===== src/rtl/handle_game_end.sv =====
// Game-end detector for one board: declares a local win, broadcasts it with
// timeout/retry, and resolves simultaneous wins in favour of player 0.
module handle_game_end #(
    parameter int unsigned PLAYER     = 0,
    parameter int unsigned CNT_W      = 7,
    parameter int unsigned WIN_MODE   = 0,
    parameter int unsigned WIN_CARDS  = 0,
    parameter logic [3:0]  STATE_PLAY = 4'd3,
    parameter logic [3:0]  MSG_WIN    = 4'd9,
    parameter int unsigned TIMEOUT    = 1000,
    parameter int unsigned RETRY_MAX  = 3
) (
    input  logic             clk,
    input  logic             rst,
    input  logic             interboard_rst,
    input  logic             done_and_next,
    input  logic [CNT_W-1:0] my_card_cnt,
    input  logic [3:0]       cur_game_state,
    input  logic             inter_ready,
    input  logic             interboard_en,
    input  logic [3:0]       interboard_msg_type,
    output logic             one_win,
    output logic             game_over,
    output logic             winner,
    output logic             link_err,
    output logic             ctrl_en,
    output logic             ctrl_move_dir,
    output logic [3:0]       ctrl_msg_type,
    output logic [5:0]       ctrl_card,
    output logic [2:0]       ctrl_sel_len,
    output logic [4:0]       ctrl_block_x,
    output logic [2:0]       ctrl_block_y
);

    localparam int TW = (TIMEOUT > 1) ? $clog2(TIMEOUT) : 1;
    localparam int RW = ($clog2(RETRY_MAX + 1) > 0) ? $clog2(RETRY_MAX + 1) : 1;
    localparam logic [TW-1:0]    TO_LAST   = TW'(TIMEOUT - 1);
    localparam logic [RW-1:0]    RETRY_LIM = RW'(RETRY_MAX);
    localparam logic [CNT_W-1:0] WIN_TH    = CNT_W'(WIN_CARDS);
    localparam logic             P_ID      = (PLAYER != 0);

    typedef enum logic [2:0] {IDLE, SEND, WAIT_ACC, WAIT_DONE, OVER} state_t;

    state_t        r_state, w_state_n;
    logic          r_one_win, w_one_win_n;
    logic          r_game_over, w_game_over_n;
    logic          r_winner, w_winner_n;
    logic          r_link_err, w_link_err_n;
    logic          r_ctrl_en, w_ctrl_en_n;
    logic [5:0]    r_card, w_card_n;
    logic [TW-1:0] r_cnt, w_cnt_n;
    logic [RW-1:0] r_retry, w_retry_n;

    logic        w_rst;
    logic        w_win_cond;
    logic        w_rx_win;
    logic        w_abandon;
    logic [31:0] w_cnt_ext;
    logic [5:0]  w_card_sat;

    assign w_rst      = rst | interboard_rst;
    assign w_win_cond = done_and_next && (cur_game_state == STATE_PLAY) &&
                        ((WIN_MODE != 0) ? (my_card_cnt <= WIN_TH) : (my_card_cnt == '0));
    assign w_rx_win   = interboard_en && (interboard_msg_type == MSG_WIN) &&
                        (cur_game_state == STATE_PLAY);
    assign w_abandon  = w_rx_win && P_ID;
    assign w_cnt_ext  = 32'(my_card_cnt);
    assign w_card_sat = (w_cnt_ext > 32'd63) ? 6'd63 : w_cnt_ext[5:0];

    always_ff @(posedge clk) begin
        if (w_rst) begin
            r_state     <= IDLE;
            r_one_win   <= 1'b0;
            r_game_over <= 1'b0;
            r_winner    <= 1'b0;
            r_link_err  <= 1'b0;
            r_ctrl_en   <= 1'b0;
            r_card      <= '0;
            r_cnt       <= '0;
            r_retry     <= '0;
        end else begin
            r_state     <= w_state_n;
            r_one_win   <= w_one_win_n;
            r_game_over <= w_game_over_n;
            r_winner    <= w_winner_n;
            r_link_err  <= w_link_err_n;
            r_ctrl_en   <= w_ctrl_en_n;
            r_card      <= w_card_n;
            r_cnt       <= w_cnt_n;
            r_retry     <= w_retry_n;
        end
    end

    always_comb begin
        w_state_n     = r_state;
        w_one_win_n   = r_one_win;
        w_game_over_n = r_game_over;
        w_winner_n    = r_winner;
        w_link_err_n  = r_link_err;
        w_ctrl_en_n   = 1'b0;
        w_card_n      = r_card;
        w_cnt_n       = r_cnt;
        w_retry_n     = r_retry;

        case (r_state)
            IDLE: begin
                if (w_rx_win && (P_ID || !w_win_cond)) begin
                    w_state_n     = OVER;
                    w_game_over_n = 1'b1;
                    w_winner_n    = ~P_ID;
                end else if (w_win_cond) begin
                    w_state_n   = SEND;
                    w_one_win_n = 1'b1;
                    w_card_n    = w_card_sat;
                    w_cnt_n     = '0;
                    w_retry_n   = '0;
                end
            end
            SEND: begin
                if (inter_ready) begin
                    w_ctrl_en_n = 1'b1;
                    w_cnt_n     = '0;
                    w_state_n   = WAIT_ACC;
                end
            end
            WAIT_ACC: begin
                if (!inter_ready) begin
                    w_cnt_n   = '0;
                    w_state_n = WAIT_DONE;
                end else if (r_cnt == TO_LAST) begin
                    if (r_retry < RETRY_LIM) begin
                        w_retry_n = r_retry + 1'b1;
                        w_state_n = SEND;
                    end else begin
                        w_link_err_n  = 1'b1;
                        w_game_over_n = 1'b1;
                        w_winner_n    = P_ID;
                        w_state_n     = OVER;
                    end
                end else begin
                    w_cnt_n = r_cnt + 1'b1;
                end
            end
            WAIT_DONE: begin
                if (inter_ready) begin
                    w_game_over_n = 1'b1;
                    w_winner_n    = P_ID;
                    w_state_n     = OVER;
                end else if (r_cnt == TO_LAST) begin
                    w_link_err_n  = 1'b1;
                    w_game_over_n = 1'b1;
                    w_winner_n    = P_ID;
                    w_state_n     = OVER;
                end else begin
                    w_cnt_n = r_cnt + 1'b1;
                end
            end
            OVER: ;
            default: w_state_n = IDLE;
        endcase

        // Board 1 yields to a remote win at any point of its own broadcast.
        if (w_abandon && (r_state inside {SEND, WAIT_ACC, WAIT_DONE})) begin
            w_state_n     = OVER;
            w_game_over_n = 1'b1;
            w_winner_n    = ~P_ID;
            w_one_win_n   = 1'b0;
            w_ctrl_en_n   = 1'b0;
        end
    end

    assign one_win       = r_one_win;
    assign game_over     = r_game_over;
    assign winner        = r_winner;
    assign link_err      = r_link_err;
    assign ctrl_en       = r_ctrl_en;
    assign ctrl_msg_type = r_ctrl_en ? MSG_WIN : '0;
    assign ctrl_card     = r_card;
    assign ctrl_move_dir = 1'b0;
    assign ctrl_sel_len  = '0;
    assign ctrl_block_x  = '0;
    assign ctrl_block_y  = '0;

endmodule

===== config.mk =====
export PLATFORM = asap7
export DESIGN_NAME = handle_game_end
export DESIGN_NICKNAME = d
export VERILOG_FILES = /design/src/rtl/handle_game_end.sv
export SDC_FILE = /design/constraint.sdc
export NUM_CORES = 1
export LEC_CHECK = 0
export BUFFER_PORTS_ARGS = -buffer_cell BUFx2_ASAP7_75t_R
export CAP_MARGIN = 20
export CORE_ASPECT_RATIO = 2
export CORE_MARGIN = 3
export CORE_UTILIZATION = 56
export CORNER = TC
export CTS_BUF_LIST = BUFx16f_ASAP7_75t_R
export DETAILED_ROUTE_END_ITERATION = 7
export GPL_TIMING_DRIVEN = 0
export PLACE_DENSITY = 0.83
export SLEW_MARGIN = 20
export SYNTH_ARGS = -nofsm -noshare
export SYNTH_HDL_FRONTEND = slang
export SYNTH_SLANG_ARGS = --single-unit

===== constraint.sdc =====
# times in ps, capacitances in fF
create_clock -name clk -period 645 [get_ports clk]
set_input_delay 96.75 -clock clk [delete_from_list [all_inputs] [get_ports clk]]
set_output_delay 96.75 -clock clk [all_outputs]
set_load 1 [all_outputs]

==> results of run 1 <==
## where the power goes
part	internal, uW	total, uW	switching [uW]
registers	49.3	50.1	0.790
clock network	32.7	49.8	17.2
logic	8.99	20.1	11.1
## metal layers
metal,vias to the layer above,routed length [um],track usage (%)
M7,-,0,0
M6,0,0,0
M5,0,66,3.11
M4,52,33,1.38
M3,95,266,9.12
M2,817,132,5.00
M1,678,-,-
## registers in the layout (all words and copies together) (netlist names)
signal	flops
r_cnt	10
ctrl_en	1
one_win	1
r_retry	2
ctrl_card	6
winner	1
link_err	1
game_over	1
r_state	3
## area by class of cell
| type | instances | area, sq um | share of cell area, % |
|---|---|---|---|
| Multi-Input combinational cell | 106 | 10.7 | 40.0 |
| Sequential cell | 26 | 7.58 | 28.3 |
| Timing Repair Buffer | 33 | 2.41 | 8.98 |
| Tap cell | 62 | 1.81 | 6.75 |
| Buffer | 19 | 1.50 | 5.60 |
| Inverter | 26 | 1.14 | 4.24 |
| Clock buffer | 3 | 0.962 | 3.59 |
| Tie cell | 14 | 0.612 | 2.29 |
| Clock inverter | 1 | 0.0583 | 0.218 |
## cells by family after synthesis
group                  after synthesis  share of synthesized area [%]
buffers and inverters               45                           12.6
AND/OR/NAND/NOR                     70                           31.1
XOR/XNOR                             2                           1.53
AO/OA/AOI/OAI                       34                           18.5
other                                1                          0.208
flip-flops                          26                           36.1
## cells in the final DEF, fill, tap and decap left out, drive strengths merged
master	instances
OA21	7
XOR2	1
NOR2	6
AND2	7
OA31	1
NAND3	1
AO21	7
NAND2	10
DFFHQN	26
OR4	8
TIELO	14
OR5	3
AND4	5
OR2	4
BUF	55
AOI21	3
AND3	17
INV	27
AO32	1
OAI21	9
OR3	9
AOI211	2
XNOR2	1
OA211	4
## stage by stage
| stage | cell area, sq um | instances |
|---|---|---|
| 6_report | 26.8 | 290 |
| 2_1_floorplan | 21.6 | 191 |
| 3_5_place_dp | 25.8 | 286 |
| 4_1_cts | 26.8 | 290 |
| 3_3_place_gp | 25.8 | 286 |
| 5_1_grt | 26.8 | 290 |
## worst min-delay path by stage
stage,startpoint,end,slack (ps),cells after the start
after detailed placement,r_cnt[8]$_SDFFE_PP0P_,r_cnt[8]$_SDFFE_PP0P_,54,1
after global placement,r_cnt[8]$_SDFFE_PP0P_,r_cnt[8]$_SDFFE_PP0P_,53,1
after global routing,r_cnt[8]$_SDFFE_PP0P_,r_cnt[8]$_SDFFE_PP0P_,55,1
final,r_cnt[8]$_SDFFE_PP0P_,r_cnt[8]$_SDFFE_PP0P_,54,1
after floorplan,r_cnt[8]$_SDFFE_PP0P_,r_cnt[8]$_SDFFE_PP0P_,51,1
after CTS,r_cnt[8]$_SDFFE_PP0P_,r_cnt[8]$_SDFFE_PP0P_,54,1
## worst reg2reg max path, stage by stage, from the launching register on
cell	delay (ps)
DFFHQNx1	71
OR3x1	53
OR2x2	38
OR3x1	37
OR4x2	55
XOR2x2	38
AND2x2	19
==> flow_summary.yaml, run 1 <==
placement:
  numPortBuffers: 33
  dp_slack_ps: 269
  place_congestion: 0.498
  dp_hpwl_um: 438
synth:
  synth_ff_type: "DFFHQNx1"
  synth_top_area_share_pct: 36.1
  synthTopCellsByArea: "DFFHQNx1, AND3x1, BUFx2"
  async_reset_ff_share_pct: 0
  synth_area_leader_cell: "DFFHQNx1"
  syn-cell-area_sq_um: 21.0
  synth_area_per_cell_sq_um: 0.118
  synth_commonest_cells: "DFFHQNx1, INVx1, BUFx2"
  ys_ff_latch: 26
  synth-seq-area-share_pct: 36.1
  yosysWarnings: 1
  syn_inst: 178
  synth_cell_type_count: 28
sta:
  maxClockFrequency_mhz: 3000
  fin_skew_ps: 1.88
  slew_headroom_pct: 80.7
  maxSlewViolCount: 0
  finalSetupViolCount: 0
  hold_slack_ps: 53.9
  hold_viol_final: 0
  period_minus_slack_ps: 333
  period_share_pct: 51.6
  worst_pin_slew_ps: 61.8
  finalSetupTns_ps: 0
  layout_setup_ws_ps: 312
  rsz0062_at_grt: "no"
setup_path:
  worst-setup-path-type: "input port to flip-flop"
  crit_path_cell_trace: "BUFx2 > OR4x1 > OR5x1 > OA21x2 > OR4x2 > XOR2x2 > AND2x2"
  cp-end-kind: "flip-flop"
  critical_path_arrival_ps: 358
  worst_setup_path_start_kind: "input port"
  crit_required_ps: 670
  path_depth: 7
  cp.buffers_inverters: 1
  rrSetupSlack_ps: 323
  worst_path_max_delay_cell: "OR5x1"
  startpoint: "my_card_cnt[6]"
  critPathTopFamily: "simple AND/OR/NAND/NOR gates"
  slowest_delay_ps: 57
  r2r_end: "r_cnt[6]$_SDFFE_PP0P_"
  reg2reg_depth: 6
  rr_startpoint: "r_cnt[0]$_SDFFE_PP0P_"
  path_max_fanout: 6
  cp-endpoint: "r_cnt[6]$_SDFFE_PP0P_"
routing:
  drc_errors: 0
  dr.pass1.iters: 2
  vias: 1642
  drt-total-wl_um: 499
  drtIter0Drc: 27
  routed_via_density: 5.66
  wl_per_cell_um: 1.72
  ant_nets: 0
layout:
  num-nets-final: 250
  area_delta_synth_final_pct: 27.6
  insertedDiodeCount: 0
  drive_gt1_share_pct: 37.3
  finalCoreUtilization_pct: 75.1
  fillCellCount: 192
clocking:
  cts_inserted_buffers: 3
  cts.htree.levels: 1
  cts_setup_buffers: 0
  cts_resized: 0
  hold_buffers: 0
  path_clk_slew_ps: 12
  clk_latency_ps: 38
  clockBufferDepth: 2
  cts_root_buffer: "BUFx16f"
  cts_sinks: 26
  cts_tree: "built"
global_routing:
  gr-total-overflow: 0
  grt_pass1_wl_um: 739
  first_global_vias: 1618
  grt_use_total_pct: 3.83
  grt_max_degree: 15
die:
  core.rowCount: 31
  die_area_sq_um: 151
  die_y_um: 14.7
  die_w_um: 10.3
  initial_core_util_pct: 58.8
  num_io_pins: 48
  core_area_sq_um: 35.7
pwr:
  p_leak_uw: 0.0257
  p_per_area_nw_per_um2: 4480
  peakVddDrop_v: 0.00211
  fin_total_pwr_uw: 120
run:
  cap_viol_max_count: 0
min_path:
  hold_path_class: "flip-flop to flip-flop"
status:
  status: "completed"
No activity file was read; power rests on OpenSTA's default activity.
==> run 2, diff against run 1 <==
--- a/config.mk
+++ b/config.mk
@@ -9,12 +9,12 @@
 export CAP_MARGIN = 20
 export CORE_ASPECT_RATIO = 2
 export CORE_MARGIN = 3
-export CORE_UTILIZATION = 56
+export CORE_UTILIZATION = 52
 export CORNER = TC
 export CTS_BUF_LIST = BUFx16f_ASAP7_75t_R
 export DETAILED_ROUTE_END_ITERATION = 7
 export GPL_TIMING_DRIVEN = 0
-export PLACE_DENSITY = 0.83
+export PLACE_DENSITY = 0.77
 export SLEW_MARGIN = 20
 export SYNTH_ARGS = -nofsm -noshare
 export SYNTH_HDL_FRONTEND = slang
==> constraint.sdc (replaced) <==
# times in ps, capacitances in fF
create_clock -name clk -period 344 [get_ports clk]
set_input_delay 51.6 -clock clk [delete_from_list [all_inputs] [get_ports clk]]
set_output_delay 51.6 -clock clk [all_outputs]
set_load 1 [all_outputs]
==> flow_summary.yaml, run 2 (synthesized netlist as in run 1, its figures left out) <==
sta:
  finalSetupViolCount: 0
  finalSetupTns_ps: 0
  maxClockFrequency_mhz: 3150
  maxSlewViolCount: 0
  slew_headroom_pct: 80.5
  worst_pin_slew_ps: 62.5
  fin_skew_ps: 1.79
  rsz0062_at_grt: "no"
  hold_viol_final: 0
  layout_setup_ws_ps: 26.8
  period_share_pct: 92.2
  period_minus_slack_ps: 317
routing:
  dr.pass1.iters: 3
  route.m3.wl_um: 247
  drtIter0Drc: 23
  wl_per_cell_um: 1.69
  ant_nets: 0
  m4_length_um: 33
  drc_errors: 0
  vias: 1637
  drt-total-wl_um: 492
  wl_m2_um: 131
  routed_via_density: 5.63
die:
  core_area_sq_um: 38.3
  initial_core_util_pct: 54.9
  die_area_sq_um: 157
  num_io_pins: 48
  core.rowCount: 32
  die_w_um: 10.5
  die_y_um: 15.0
clocking:
  cts_inserted_buffers: 3
  hold_buffers: 0
  cts_root_buffer: "BUFx16f"
  cts.htree.levels: 1
  clockBufferDepth: 2
  cts_setup_buffers: 0
  clk_latency_ps: 37
  cts_resized: 0
  path_clk_slew_ps: 11
  cts_tree: "built"
  cts_sinks: 26
global_routing:
  first_global_vias: 1607
  grt_use_total_pct: 3.82
  gr-total-overflow: 0
  grt_max_degree: 14
  grt_pass1_wl_um: 767
placement:
  numPortBuffers: 33
  dp_slack_ps: 15.2
  dp_hpwl_um: 435
  place_congestion: 0.518
pwr:
  peakVddDrop_v: 0.00430
  p_leak_uw: 0.0256
  p_per_area_nw_per_um2: 8300
setup_path:
  cp.buffers_inverters: 0
  worst_path_max_delay_cell: "DFFHQNx1"
  worst-setup-path-type: "flip-flop to flip-flop"
  path_max_fanout: 6
  slowest_delay_ps: 70
  cp-end-kind: "flip-flop"
  crit_path_cell_trace: "OR3x1 > OR2x2 > OR3x1 > OR4x2 > XOR2x2 > AND2x2"
  critPathTopFamily: "simple AND/OR/NAND/NOR gates"
  crit_required_ps: 371
  worst_setup_path_start_kind: "flip-flop"
  path_common_cell: "OR3x1"
  critical_path_arrival_ps: 344
layout:
  top_register: "r_cnt"
  final_cell_mix: "BUFx2, INVx1, DFFHQNx1"
  area_delta_synth_final_pct: 27.6
  num-nets-final: 250
  final_common_cell: "BUFx2"
  insertedDiodeCount: 0
  drive_gt1_share_pct: 37.0
  largest_reg_flops: 10
status:
  status: "completed"
run:
  cap_viol_max_count: 0
min_path:
  hold_path_class: "input port to flip-flop"
## run 2: through the flow
stage	power [uW]	instance area, sq um	hold slack (ps)	std cells	utilization, %
5_1_grt	228	26.8	45.9	291	70.0
2_1_floorplan	126	21.6	51.4	191	-
3_3_place_gp	132	25.8	53.0	288	67.5
6_report	222	26.8	44.6	291	70.0
3_5_place_dp	133	25.8	53.7	288	67.5
4_1_cts	223	26.8	44.3	291	70.0
## run 2: where the power goes
part / internal (uW) / leakage, uW / switching [uW]
logic: 16.9 / 0.0184 / 20.6
registers: 92.4 / 0.00568 / 1.50
clock network: 60.5 / 0.00153 / 30.4
## run 2: path summary, 6_finish.rpt
check                   startpoint                     to  slack, ps  cells after the start
min reg2reg  r_cnt[8]$_SDFFE_PP0P_  r_cnt[8]$_SDFFE_PP0P_         54                      1
min                 interboard_rst  r_cnt[4]$_SDFFE_PP0P_         45                      3
max reg2reg  r_cnt[0]$_SDFFE_PP0P_  r_cnt[6]$_SDFFE_PP0P_         27                      6
max          r_cnt[0]$_SDFFE_PP0P_  r_cnt[6]$_SDFFE_PP0P_         27                      6
## run 2: area by class of cell
cell class | count | area, sq um
flip-flops and latches | 26 | 7.58
multi-input cells | 106 | 10.7
plain buffers | 19 | 1.50
repair buffers | 33 | 2.41
well taps | 64 | 1.87
clock buffers | 3 | 0.962
fillers | 214 | 11.5
tie cells | 14 | 0.612
inverters | 26 | 1.14
## run 2: routing by layer
layer	GRT usage [%]	part of all wire [%]
M7	0	0
M6	0	0
M5	3.80	16
M4	1.48	6.7
M3	8.08	50
M2	5.36	27
## run 2: worst min-delay path, delay by kind of cell
| kind | cells | cell delay, ps |
|---|---|---|
| buffers and inverters | 1 | 16 |
| AO/OA/AOI/OAI | 1 | 9 |
| AND/OR/NAND/NOR | 1 | 17 |
==> run 3, diff against run 2 <==
--- a/config.mk
+++ b/config.mk
@@ -7,7 +7,7 @@
 export LEC_CHECK = 0
 export BUFFER_PORTS_ARGS = -buffer_cell BUFx2_ASAP7_75t_R
 export CAP_MARGIN = 20
-export CORE_ASPECT_RATIO = 2
+export CORE_ASPECT_RATIO = 1.1
 export CORE_MARGIN = 3
 export CORE_UTILIZATION = 52
 export CORNER = TC
==> flow_summary.yaml, run 3 (synthesized netlist as in run 1, its figures left out) <==
setup_path:
  r2r_end: "r_cnt[6]$_SDFFE_PP0P_"
  worst-setup-path-type: "flip-flop to flip-flop"
  path_max_fanout: 6
  rr_startpoint: "r_cnt[0]$_SDFFE_PP0P_"
  crit_required_ps: 370
  worst_setup_path_start_kind: "flip-flop"
  cp-end-kind: "flip-flop"
  rrSetupSlack_ps: 27
  startpoint: "r_cnt[0]$_SDFFE_PP0P_"
  critical_path_arrival_ps: 344
  reg2reg_depth: 6
die:
  die_area_sq_um: 153
  initial_core_util_pct: 56.4
  core_area_sq_um: 37.2
  num_io_pins: 48
  die_y_um: 12.7
  core.rowCount: 23
  die_w_um: 12.1
placement:
  place_congestion: 0.478
  placed_cells: 270
  numPortBuffers: 33
  dp_hpwl_um: 417
  placed_area_sq_um: 25.3
pwr:
  p_per_area_nw_per_um2: 8420
  peakVddDrop_v: 0.00306
  power.internal_uw: 170
  fin_total_pwr_uw: 221
  p_clk_share_pct: 40.8
  swShare_pct: 23.2
  pwr-share-seq_pct: 42.4
  p_comb_share_pct: 16.8
  p_leak_uw: 0.0256
  p_sw_uw: 51.4
min_path:
  holdPathStages: 3
  hold_path_class: "input port to flip-flop"
  min_to: "r_cnt[4]$_SDFFE_PP0P_"
  hp-start: "interboard_rst"
sta:
  finalSetupTns_ps: 0
  slew_headroom_pct: 81.6
  hold_viol_final: 0
  maxSlewViolCount: 0
  hold_slack_ps: 44.7
  maxClockFrequency_mhz: 3150
  period_share_pct: 92.3
  period_minus_slack_ps: 317
  rsz0062_at_grt: "no"
  worst_pin_slew_ps: 59.0
  finalSetupViolCount: 0
  fin_skew_ps: 2.23
run:
  cap_viol_max_count: 0
clocking:
  cts_sinks: 26
  clk_latency_ps: 37
  clockBufferDepth: 2
  cts_tree: "built"
  cts_inserted_buffers: 3
  path_clk_slew_ps: 11
  cts_resized: 0
  cts_root_buffer: "BUFx16f"
  hold_buffers: 0
  cts_setup_buffers: 0
  cts.htree.levels: 1
layout:
  stdcell_area_sq_um: 26.3
  register_area_sq_um: 7.58
  instances_no_fill: 273
  largest_reg_flops: 10
  num-nets-final: 250
  final_cell_mix: "BUFx2, INVx1, DFFHQNx1"
  drive_gt1_share_pct: 37.0
  final_common_cell: "BUFx2"
  top_register: "r_cnt"
  multi_input_area_sq_um: 10.7
  insertedDiodeCount: 0
  fillCellCount: 218
  area_delta_synth_final_pct: 25.1
routing:
  drtIter0Drc: 32
  routed_via_density: 5.78
  drc_errors: 0
  vias: 1577
  ant_nets: 0
  dr.pass1.iters: 2
  drt-total-wl_um: 472
  wl_per_cell_um: 1.73
global_routing:
  gr-total-overflow: 0
  grt_pass1_wl_um: 754
  grt_max_degree: 14
  grt_use_total_pct: 3.81
  first_global_vias: 1578
status:
  status: "completed"
[run 3: cell counts in the layout (fill, tap and decap cells not counted)]
Identical to the previous run, type by type.
[run 3: layout make-up]
type	count	area share, %
Sequential cell	26	28.9
Tap cell	46	5.11
Inverter	26	4.33
Clock buffer	3	3.66
Buffer	19	5.72
Tie cell	14	2.33
Timing Repair Buffer	33	9.16
Multi-Input combinational cell	106	40.8
[run 3: per-stage QoR]
stage | util, % | setup WS [ps]
final | 70.6 | 26.6
after global routing | 70.6 | 19.6
after CTS | 70.6 | 27.6
after detailed placement | 68.0 | 14.4
after global placement | 68.0 | 17.5
after floorplan | - | 37.4
[run 3: power by group through the flow]
stage / combinational, uW / sequential [uW] / clock (uW)
final: 37.1 / 93.8 / 90.3
after global routing: 39.4 / 93.7 / 93.8
after CTS: 36.8 / 93.9 / 91.1
after detailed placement: 36.7 / 96.0 / 0
after global placement: 36.1 / 96.0 / 0
after floorplan: 29.7 / 95.9 / 0
[run 3: worst max path at each step]
stage	depth (start not counted)	to	slack, ps
4_1_cts	6	r_cnt[6]$_SDFFE_PP0P_	28
3_3_place_gp	8	r_cnt[4]$_SDFFE_PP0P_	17
2_1_floorplan	6	r_cnt[6]$_SDFFE_PP0P_	37
5_1_grt	6	r_cnt[6]$_SDFFE_PP0P_	20
3_5_place_dp	8	r_cnt[4]$_SDFFE_PP0P_	14
6_report	6	r_cnt[6]$_SDFFE_PP0P_	27
[run 3: per-layer routing]
metal,track usage (%),part of all wire [%],wire (um)
M2,6.92,34,162
M3,6.25,39,185
M4,2.20,11,50
M5,3.69,16,74
M6,0,0,0
M7,0,0,0
[run 3: worst max-delay path, cell delays in order, from the launching register on]
cell	delay (ps)
DFFHQNx1	70
OR3x1	52
OR2x2	37
OR3x1	36
OR4x2	55
XOR2x2	37
AND2x2	19
